==> config.mk <==
export PLATFORM = ihp-sg13g2
export DESIGN_NAME = accum_feeder
export DESIGN_NICKNAME = d
export VERILOG_FILES = /design/src/rtl/accum_feeder.sv
export SDC_FILE = /design/constraint.sdc
export NUM_CORES = 1
export LEC_CHECK = 0
export BUFFER_PORTS_ARGS = -buffer_cell sg13g2_buf_4
export CAP_MARGIN = 20
export CORE_ASPECT_RATIO = 0.6
export CORE_UTILIZATION = 45
export DETAILED_ROUTE_END_ITERATION = 12
export GPL_ROUTABILITY_DRIVEN = 0
export PLACE_DENSITY = 0.65
export RECOVER_POWER = 50
export SYNTH_ARGS = -nofsm -noshare
export SYNTH_HDL_FRONTEND = slang
export SYNTH_SLANG_ARGS = --single-unit
export TNS_END_PERCENT = 30
==> constraint.sdc <==
create_clock -name clock -period 2.2 [get_ports clock]
set_input_delay 0 -clock clock [delete_from_list [all_inputs] [get_ports clock]]
set_output_delay 0 -clock clock [all_outputs]
set_load 0.05 [all_outputs]
==> src/rtl/accum_feeder.sv <==
`default_nettype none
// ============================================================================
// Module   : accum_feeder
// Purpose  : Stream source for the gated accumulator FSMD. Buffers
//            (data, keep) entries in a small circular FIFO and, on `go`,
//            replays them in the accumulator's check-C / check-B cadence:
//            START pulse, then PH_C (continue flag) / PH_B (keep + data)
//            pairs until the FIFO is found empty in PH_C, then END.
// Ports    :
//   clock, reset_L          - rising-edge clock, async active-low reset
//   wr_en/wr_data/wr_keep   - FIFO push of {keep, data}
//   go                      - begin replay (IDLE only)
//   start,inputC,inputB,inputA - accumulator drive
//   full, empty, overflow   - FIFO status (overflow sticky)
//   busy, finished          - replay in progress / terminal END state
//   fed_count               - elements presented in PH_B, modulo 2^W
// Revision : 1.0 - initial release
// ============================================================================
module accum_feeder #(
    parameter int W  = 8,
    parameter int AW = 2
) (
    input  logic         clock,
    input  logic         reset_L,
    input  logic         wr_en,
    input  logic [W-1:0] wr_data,
    input  logic         wr_keep,
    input  logic         go,
    output logic         start,
    output logic         inputC,
    output logic         inputB,
    output logic [W-1:0] inputA,
    output logic         full,
    output logic         empty,
    output logic         busy,
    output logic         finished,
    output logic         overflow,
    output logic [W-1:0] fed_count
);

    localparam int            c_DEPTH    = 1 << AW;
    localparam logic [AW:0]   c_FULL_CNT = (AW+1)'(c_DEPTH);
    localparam logic [AW:0]   c_CNT_ONE  = (AW+1)'(1);
    localparam logic [AW-1:0] c_PTR_ONE  = AW'(1);
    localparam logic [W-1:0]  c_FED_ONE  = W'(1);

    typedef enum logic [2:0] {
        S_IDLE  = 3'd0,
        S_START = 3'd1,
        S_PH_C  = 3'd2,
        S_PH_B  = 3'd3,
        S_END   = 3'd4
    } state_t;

    state_t        r_state;
    state_t        w_next;

    logic [W:0]    r_mem [c_DEPTH];
    logic [AW-1:0] r_wr_ptr;
    logic [AW-1:0] r_rd_ptr;
    logic [AW:0]   r_count;
    logic [W-1:0]  r_fed;
    logic          r_ovf;

    logic          w_push;
    logic          w_pop;
    logic [W:0]    w_head;

    // ------------------------------------------------------------------
    // FIFO
    // ------------------------------------------------------------------
    assign full   = (r_count == c_FULL_CNT);
    assign empty  = (r_count == '0);
    // Fullness is judged at the start of the cycle, so a write while full
    // is dropped even when the head is popped on the same edge.
    assign w_push = wr_en & ~full;
    // PH_B is only entered with a non-empty FIFO; the guard is defensive.
    assign w_pop  = (r_state == S_PH_B) & ~empty;
    assign w_head = r_mem[r_rd_ptr];

    // Storage needs no reset: nothing is read unless occupancy says valid.
    always_ff @(posedge clock) begin
        if (w_push) begin
            r_mem[r_wr_ptr] <= {wr_keep, wr_data};
        end
    end

    always_ff @(posedge clock or negedge reset_L) begin
        if (!reset_L) begin
            r_wr_ptr <= '0;
            r_rd_ptr <= '0;
            r_count  <= '0;
            r_ovf    <= 1'b0;
        end else begin
            if (w_push) begin
                r_wr_ptr <= r_wr_ptr + c_PTR_ONE;
            end
            if (w_pop) begin
                r_rd_ptr <= r_rd_ptr + c_PTR_ONE;
            end
            case ({w_push, w_pop})
                2'b10:   r_count <= r_count + c_CNT_ONE;
                2'b01:   r_count <= r_count - c_CNT_ONE;
                default: r_count <= r_count;
            endcase
            if (wr_en && full) begin
                r_ovf <= 1'b1;
            end
        end
    end

    // ------------------------------------------------------------------
    // Replay FSM
    // ------------------------------------------------------------------
    always_ff @(posedge clock or negedge reset_L) begin
        if (!reset_L) begin
            r_state <= S_IDLE;
            r_fed   <= '0;
        end else begin
            r_state <= w_next;
            if (r_state == S_PH_B) begin
                r_fed <= r_fed + c_FED_ONE;
            end
        end
    end

    always_comb begin
        w_next = r_state;
        case (r_state)
            S_IDLE:  if (go && !empty) w_next = S_START;
            S_START: w_next = S_PH_C;
            S_PH_C:  w_next = empty ? S_END : S_PH_B;
            S_PH_B:  w_next = S_PH_C;
            // Terminal, mirroring the accumulator's stop state.
            S_END:   w_next = S_END;
            default: w_next = S_IDLE;
        endcase
    end

    // Outputs depend only on registered state and FIFO contents.
    always_comb begin
        start  = 1'b0;
        inputC = 1'b0;
        inputB = 1'b0;
        inputA = '0;
        case (r_state)
            S_START: start  = 1'b1;
            S_PH_C:  inputC = ~empty;
            S_PH_B: begin
                inputB = w_head[W];
                inputA = w_head[W-1:0];
            end
            default: ;
        endcase
    end

    assign busy      = (r_state == S_START) || (r_state == S_PH_C) ||
                       (r_state == S_PH_B);
    assign finished  = (r_state == S_END);
    assign overflow  = r_ovf;
    assign fed_count = r_fed;

endmodule
`default_nettype wire

==> results of run 1 <==
## layer usage
metal / part of all wire, % / up-vias
Metal1: - / 888
Metal2: 47 / 702
Metal3: 53 / 11
Metal4: 0.35 / 0
Metal5: 0 / -
## power breakdown
group / internal [uW] / switching (uW)
clock network: 152 / 207
registers: 1990 / 224
logic: 677 / 544
total: 2810 / 975
## logic make-up after synthesis
| logic type | share of synthesized area, % |
|---|---|
| other | 0.156 |
| xor gates and xnor gates | 4.05 |
| AOI/OAI and AO/OA | 2.65 |
| DFF | 57.8 |
| buffers and inverters | 2.92 |
| and+or+nand+nor | 10.6 |
| muxes | 21.8 |
## metrics by stage
stage | utilization (%) | total power [uW] | std cells | hold WS [ns] | setup slack [ns]
after floorplan | - | 3190 | 227 | 0.0970 | 1.12
after global placement | 54.7 | 3530 | 267 | 0.190 | 0.985
after detailed placement | 54.7 | 3530 | 267 | 0.193 | 0.973
after CTS | 58.1 | 3910 | 289 | 0.291 | 0.755
after global routing | 56.6 | 3990 | 289 | 0.293 | 0.646
final | 56.6 | 3790 | 289 | 0.279 | 0.803
## critical path: stages (launching register included)
cell	delay (ns)
dfrbpq_1	0.32
buf_1	0.33
mux4_1	0.31
nor2b_1	0.08
buf_4	0.12
## registers in the layout, summed over array words and instances, names as in the netlist
register,cells
r_mem,36
overflow,1
r_count,3
r_wr_ptr,2
fed_count,8
r_rd_ptr,2
r_state,3
## final cells by class
type	instances	area (um2)
fill	519	4290
sequential	55	2690
multi-input combinational	122	1790
timing repair buffer	61	704
tie	36	261
clock buffer	9	131
inverter	5	27.2
clock inverter	1	5.44
## worst paths after layout
kind                                end  slack, ns  cells past startpoint
min                        fed_count[7]       0.28                      1
max in group asynchronous    r_state[1]       1.27                      4
min in group asynchronous  fed_count[5]       0.46                      2
max                           inputA[1]       0.80                      4
min reg2reg                fed_count[7]       0.28                      1
max reg2reg                 r_mem[2][8]       0.90                      6
## layout by cell type, fill, tap and decap left out
cell type / count
dlygate4sd3_1: 12
o21ai_1: 3
or3_1: 1
nor2_1: 9
a21o_1: 2
and3_1: 1
nand4_1: 1
nand3_1: 6
xnor2_1: 8
nor4_1: 2
nor2b_1: 12
a21oi_1: 4
a221oi_1: 2
buf_1: 28
inv_1: 6
tiehi: 36
nand2_1: 8
dfrbpq_1: 55
and2_1: 3
nand3b_1: 1
nand2_2: 2
or2_1: 2
nor3_1: 3
nor3_2: 1
xor2_1: 5
buf_4: 30
mux2_1: 37
mux4_1: 9
==> flow_summary.json, run 1 <==
{
  "io_buffers": 36,
  "fin_worst_skew_ns": 0.00601,
  "clk_latency_ns": 0.24,
  "peakVddDrop_uv": 4180,
  "ioPinCount": 37,
  "final_area_um2": 5610,
  "rsz0062_at_grt": "false",
  "status": "complete, no violations",
  "cts_resized": 0,
  "fin_crit_sh_pct": 63.5,
  "vias_per_cell": 5.54,
  "netlist.area_leader.share_pct": 57.8,
  "clk_transition_reported_paths_ns": 0.05,
  "power.density_nw_per_um2": 675,
  "post_drt_wl_per_cell_um": 24.5,
  "worstPathMaxFanout": 6,
  "wl_metal2_um": 3330,
  "n_antenna_cell": 0,
  "grt_pass1_vias": 1817,
  "layout-drive-gt1-share_pct": 11.4,
  "grt_max_degree": 9,
  "drt-pass1-iter-count": 4,
  "die_h_um": 114,
  "wl_metal3_um": 3720,
  "start_util_pct": 47.0,
  "synthTopCellsByCount": "55 x dfrbpq_1, 37 x mux2_1, 12 x nor2b_1",
  "hold_path_class": "reg -> reg",
  "drv_fanout": 0,
  "post-cts-setup-buffers": 0,
  "area_growth_pct": 20.5,
  "arrival_ns": 1.40,
  "grtUsagemetal4_pct": 0,
  "cp-end-kind": "primary output",
  "antenna_found_initial": 0,
  "ant_nets": 0,
  "drc": 0,
  "syn_area_um2": 4660,
  "hpwl_um": 5390,
  "r2r-start": "r_count[1]",
  "synthCells": 192,
  "max_cap_violations": 0,
  "grt_usage_pct": 5.58,
  "postCtsHoldBufs": 12,
  "synthDistinctLibCells": 31,
  "drv_slew": 0,
  "synth.avg_cell_area_um2": 24.3,
  "synth_area_leaders": "dfrbpq_1 58%, mux2_1 14%, mux4_1 7.4%",
  "synth_area_leader_cell": "dfrbpq_1",
  "busiest_layer": "Metal2",
  "max-slew-margin-rel_pct": 84.8,
  "clock_path_buffers": 2,
  "core_um2": 9910,
  "metal4_length_um": 25,
  "synth.ff_latch_count": 55,
  "fp.dieArea_um2": 18900,
  "worstSetupStartpointType": "flip-flop",
  "total_leakage_power_uw": 0.303,
  "cts_max_level": 3,
  "yosys.cell_count.top_type": "dfrbpq_1",
  "grt_pass1_wl_um": 11700,
  "path_class": "reg -> out",
  "min_period_ns": 1.40,
  "vias": 1601,
  "ys.flop_type": "dfrbpq_1",
  "finalSetupViolCount": 0,
  "dieWidth_um": 166,
  "tap_cells": 0,
  "drt_iter0_drc": 46,
  "numCtsBuffers": 9,
  "drt-total-wl_um": 7070,
  "ys_warn_count": 1,
  "finalHoldViolCount": 0,
  "hp-start": "fed_count[7]",
  "worst_ep_required_time_ns": 2.20,
  "tns_ns": 0,
  "use_metal3_pct": 10.4,
  "worstMarginPinSlew_ns": 0.382,
  "max_freq_mhz": 716,
  "cts_sinks": 55,
  "use_metal2_pct": 12.1,
  "yosysSeqAreaShare_pct": 57.8,
  "cts_tree": "built",
  "fin_nets": 303,
  "root_buffer": "buf_4",
  "place_area_um2": 5420,
  "grt_overflow": 0,
  "crit_start": "r_rd_ptr[0]",
  "fp-row-count": 20
}
No activity file was read; power rests on OpenSTA's default activity.
==> run 2, diff against run 1 <==
- PLACE_DENSITY: 0.65 -> 0.67
- clock period: 2.2 -> 1.2 ns (I/O delays scaled with it)
==> run 2 against run 1 <==
Net effect:
- setup slack worse by 0.69 ns
- flip-flop and latch count stayed put
- sequential power is 82% higher
- critical endpoint is now r_mem[2][4]
- final cell count is 2.8% higher
==> flow_summary.json, run 2 (synthesis results as in run 1) <==
{
  "status": "complete, no violations",
  "hold_path_class": "reg -> reg",
  "core_um2": 9910,
  "fp-row-count": 20,
  "grt_pass1_vias": 1821,
  "total_leakage_power_uw": 0.296,
  "vias_per_cell": 5.41,
  "drc": 0,
  "hpwl_um": 5490,
  "crit_end": "r_mem[2][4]",
  "area_growth_pct": 23.4,
  "start_util_pct": 47.0,
  "clk_latency_ns": 0.24,
  "reg2regPathDepth": 5,
  "drv_fanout": 0,
  "fin_nets": 311,
  "drt_iter0_drc": 36,
  "final_util_pct": 58.0,
  "grt_overflow": 0,
  "n_fill_cell": 526,
  "finalHoldViolCount": 0,
  "antenna_found_initial": 0,
  "post_drt_wl_per_cell_um": 24.4,
  "power.density_nw_per_um2": 1230,
  "critical_path.cell_chain": "nand2_1 > inv_1 > nor3_1 > buf_2 > mux2_1",
  "path_class": "reg -> reg",
  "finalSetupViolCount": 0,
  "drt-pass1-iter-count": 4,
  "clk_transition_reported_paths_ns": 0.05,
  "switching_share_pct": 25.5,
  "layout-drive-gt1-share_pct": 16.2,
  "root_buffer": "buf_4",
  "min_period_ns": 1.09,
  "metal4_length_um": 4,
  "final_common_cell": "dfrbpq_1",
  "p_sw_uw": 1810,
  "cts_sinks": 55,
  "r2r-start": "r_count[2]",
  "die_h_um": 114,
  "seq_power_share_pct": 56.8,
  "cts_max_level": 3,
  "vias": 1606,
  "clock_path_buffers": 2,
  "wl_metal2_um": 3530,
  "ioPinCount": 37,
  "final_area_um2": 5750,
  "crit_start": "r_count[2]",
  "tns_ns": 0,
  "numCtsBuffers": 9,
  "cp_slowest_stage_delay_ns": 0.25,
  "worstMarginPinSlew_ns": 0.258,
  "worstPathMaxFanout": 8,
  "pwr-share-clk_pct": 9.3,
  "max_freq_mhz": 920,
  "ant_nets": 0,
  "final_cell_mix": "53 x dfrbpq_1, 37 x mux2_1, 36 x tiehi",
  "cpMaxStageDelayCell": "dfrbpq_1",
  "n_antenna_cell": 0,
  "fp.dieArea_um2": 18900,
  "top_register": "r_mem",
  "fin_crit_sh_pct": 90.6,
  "io_buffers": 36,
  "place_area_um2": 5490,
  "drt-total-wl_um": 7230,
  "internal_power_uw": 5290,
  "cp-end-kind": "flip-flop",
  "cts_tree": "built",
  "arrival_ns": 1.21,
  "fin_worst_skew_ns": 0.00543,
  "combPwrFrac_pct": 34.0,
  "rrSetupSlack_ns": 0.11,
  "worstSetupStartpointType": "flip-flop",
  "tap_cells": 0,
  "max-slew-margin-rel_pct": 89.7,
  "grt_usage_pct": 5.57,
  "dieWidth_um": 166,
  "peakVddDrop_uv": 7180,
  "grt_max_degree": 9,
  "wl_metal3_um": 3690,
  "largest_register_ffs": 36,
  "rsz0062_at_grt": "false",
  "max_cap_violations": 0,
  "worst_ep_required_time_ns": 1.32,
  "grt_pass1_wl_um": 11600,
  "drv_slew": 0,
  "r2r-end": "r_mem[2][4]"
}
run 2: cell types whose count changed in the layout (fill, tap and decap cells not counted):
cell      previous run  this run
dfrbpq_2             0         2
buf_8                0         3
nor2_2               0         1
dfrbpq_1            55        53
nor2_1               9         8
buf_2                0         7
nor2b_2              0         2
buf_1               28        26
nor2b_1             12        10
run 2: how the worst min path moves through the flow:
stage / from / to / slack (ns) / depth (start not counted)
finish: fed_count[7] / fed_count[7] / 0.28 / 1
global route: fed_count[6] / fed_count[6] / 0.30 / 1
CTS: fed_count[7] / fed_count[7] / 0.29 / 1
detailed placement: go / r_state[0] / 0.18 / 3
global placement: go / r_state[0] / 0.19 / 3
floorplan: reset_L / fed_count[0] / 0.1 / 0
run 2: final cells by class:
cell class	instances	area, um2	area share, %
repair buffers	69	824	14.3
tie cells	36	261	4.55
inverters	5	27.2	0.474
clock inverters	1	5.44	0.0947
multi-input cells	122	1800	31.3
clock buffers	9	131	2.27
flip-flops and latches	55	2700	47.0
run 2: metal layers:
| metal | part of all wire [%] | vias to the layer above | GRT usage (%) |
|---|---|---|---|
| Metal2 | 49 | 705 | 11.9 |
| Metal5 | 0 | - | 0 |
| Metal4 | 0.055 | 0 | 0 |
| Metal3 | 51 | 2 | 10.5 |
| Metal1 | - | 899 | - |
run 2: critical path, delay by kind of cell (launching register included):
| kind | cells | cell delay (ns) |
|---|---|---|
| buffers and inverters | 2 | 0.28 |
| and+or+nand+nor | 2 | 0.26 |
| muxes | 1 | 0.19 |
| DFF | 1 | 0.25 |
run 2: power groups by stage:
stage / clock (uW) / combinational (uW) / sequential, uW
final: 657 / 2410 / 4030
after global routing: 739 / 2610 / 4110
after CTS: 685 / 2500 / 4040
after detailed placement: 0 / 2460 / 4080
after global placement: 0 / 2450 / 4070
after floorplan: 0 / 1760 / 4080
run 2: timing repair:
| action | in CTS | in global routing |
|---|---|---|
| hold endpoints to repair | 46 | 0 |
| pin swaps | 1 | 0 |
| setup buffers | 1 | 0 |
| resized for setup | 2 | 8 |
| endpoints found under the setup margin | 3 | 9 |
| hold buffers | 12 | 0 |
run 2: stage by stage:
step | worst slack [ns] | hold slack (ns) | instances | total power [uW]
after global routing | 0.00904 | 0.305 | 297 | 7460
after global placement | 0.181 | 0.188 | 274 | 6520
after detailed placement | 0.0832 | 0.183 | 274 | 6540
after CTS | 0.00887 | 0.290 | 297 | 7230
after floorplan | 0.116 | 0.0970 | 227 | 5840
final | 0.113 | 0.279 | 297 | 7100
==> run 3, diff against run 2 <==
- MAX_ROUTING_LAYER: unset -> Metal4
==> run 3 against run 2 <==
Net effect:
- power about the same
- sequential share of layout area unchanged
- first-iteration DRC count up 33%
- clock power about the same
==> flow_summary.json, run 3 (synthesis results as in run 1) <==
{
  "post_drt_wl_per_cell_um": 24.4,
  "grt_pass1_wl_um": 11700,
  "clock_path_buffers": 2,
  "min_period_ns": 1.09,
  "fin_crit_sh_pct": 90.9,
  "cp-end-kind": "primary output",
  "ioPinCount": 37,
  "worstSetupStartpointType": "flip-flop",
  "hpwl_um": 5490,
  "start_util_pct": 47.0,
  "io_buffers": 36,
  "drt-total-wl_um": 7240,
  "finalHoldViolCount": 0,
  "drv_fanout": 0,
  "root_buffer": "buf_4",
  "fp.dieArea_um2": 18900,
  "status": "complete, no violations",
  "area_growth_pct": 23.4,
  "drt-pass1-iter-count": 4,
  "rsz0062_at_grt": "false",
  "dieWidth_um": 166,
  "tns_ns": 0,
  "n_fill_cell": 526,
  "path_class": "reg -> out",
  "worstMarginPinSlew_ns": 0.258,
  "hold_path_class": "reg -> reg",
  "numCtsBuffers": 9,
  "grt_max_degree": 9,
  "grt_overflow": 0,
  "cts_tree": "built",
  "clk_latency_ns": 0.24,
  "ant_nets": 0,
  "fp-row-count": 20,
  "antenna_found_initial": 0,
  "max_freq_mhz": 917,
  "final_util_pct": 58.0,
  "vias": 1610,
  "arrival_ns": 1.09,
  "drc": 0,
  "cts_sinks": 55,
  "core_um2": 9910,
  "grt_pass1_vias": 1823,
  "max-slew-margin-rel_pct": 89.7,
  "die_h_um": 114,
  "peakVddDrop_uv": 7160,
  "power.density_nw_per_um2": 1240,
  "cts_max_level": 3,
  "drt_iter0_drc": 48,
  "total_leakage_power_uw": 0.296,
  "final_common_cell": "dfrbpq_1",
  "finalSetupViolCount": 0,
  "multi_input_area_um2": 1800,
  "n_antenna_cell": 0,
  "worst_ep_required_time_ns": 1.20,
  "largest_register_ffs": 36,
  "regArea_um2": 2700,
  "max_cap_violations": 0,
  "vias_per_cell": 5.42,
  "fin_nets": 311,
  "clk_transition_reported_paths_ns": 0.05,
  "tap_cells": 0,
  "fin_worst_skew_ns": 0.00582,
  "top_register": "r_mem",
  "drv_slew": 0,
  "worstPathMaxFanout": 8,
  "final_cell_mix": "53 x dfrbpq_1, 37 x mux2_1, 36 x tiehi",
  "grt_usage_pct": 7.86,
  "layout-drive-gt1-share_pct": 16.2
}
-- run 3: what timing repair did --
action	in CTS	in global routing
hold endpoints to repair	46	0
gates resized for setup	2	8
setup buffers	1	0
pin swaps	1	0
hold buffers	12	0
setup endpoints to repair	3	9
-- run 3: final timing paths --
check | from | to | slack, ns | cells after the start
worst min-delay path | fed_count[7] | fed_count[7] | 0.28 | 1
max in group asynchronous | reset_L | r_wr_ptr[1] | 0.45 | 3
min in group asynchronous | reset_L | fed_count[2] | 0.45 | 2
worst max-delay path | r_state[1] | inputA[6] | 0.11 | 6
worst max register to register | r_count[2] | r_mem[2][4] | 0.12 | 5
worst min register to register | fed_count[7] | fed_count[7] | 0.28 | 1
-- run 3: worst max-delay path, stage by stage, from the launching register on --
cell and delay [ns]:
dfrbpq_2 0.22, nand3b_1 0.11, buf_2 0.11, buf_2 0.13, buf_2 0.11, nor2b_2 0.07, buf_8 0.10
-- run 3: routing by layer --
layer | track usage (%) | vias to the layer above | wire length, um
Metal5 | - | - | 0
Metal4 | 0 | 0 | 8
Metal3 | 10.3 | 2 | 3680
Metal2 | 12.3 | 709 | 3550
Metal1 | - | 899 | -
-- run 3: metrics by stage --
| step | power, uW | worst slack, ns | hold slack (ns) | cells | instance area (um2) |
|---|---|---|---|---|---|
| after floorplan | 5840 | 0.116 | 0.0970 | 227 | 4910 |
| after global placement | 6520 | 0.181 | 0.188 | 274 | 5490 |
| after detailed placement | 6540 | 0.0832 | 0.183 | 274 | 5490 |
| after CTS | 7230 | 0.00887 | 0.290 | 297 | 5840 |
| after global routing | 7460 | 0.00893 | 0.305 | 297 | 5750 |
| final | 7100 | 0.109 | 0.280 | 297 | 5750 |
-- run 3: report_power, final --
group / total [uW] / internal [uW] / switching [uW]
clock: 656 / 279 / 376
sequential: 4030 / 3650 / 383
combinational: 2410 / 1360 / 1050
total: 7100 / 5290 / 1810
-- run 3: final cells by class --
cell class / count / share of cell area (%)
timing repair buffer: 69 / 14.3
sequential: 55 / 47.0
multi-input combinational: 122 / 31.3
tie: 36 / 4.55
clock buffer: 9 / 2.27
clock inverter: 1 / 0.0947
inverter: 5 / 0.474
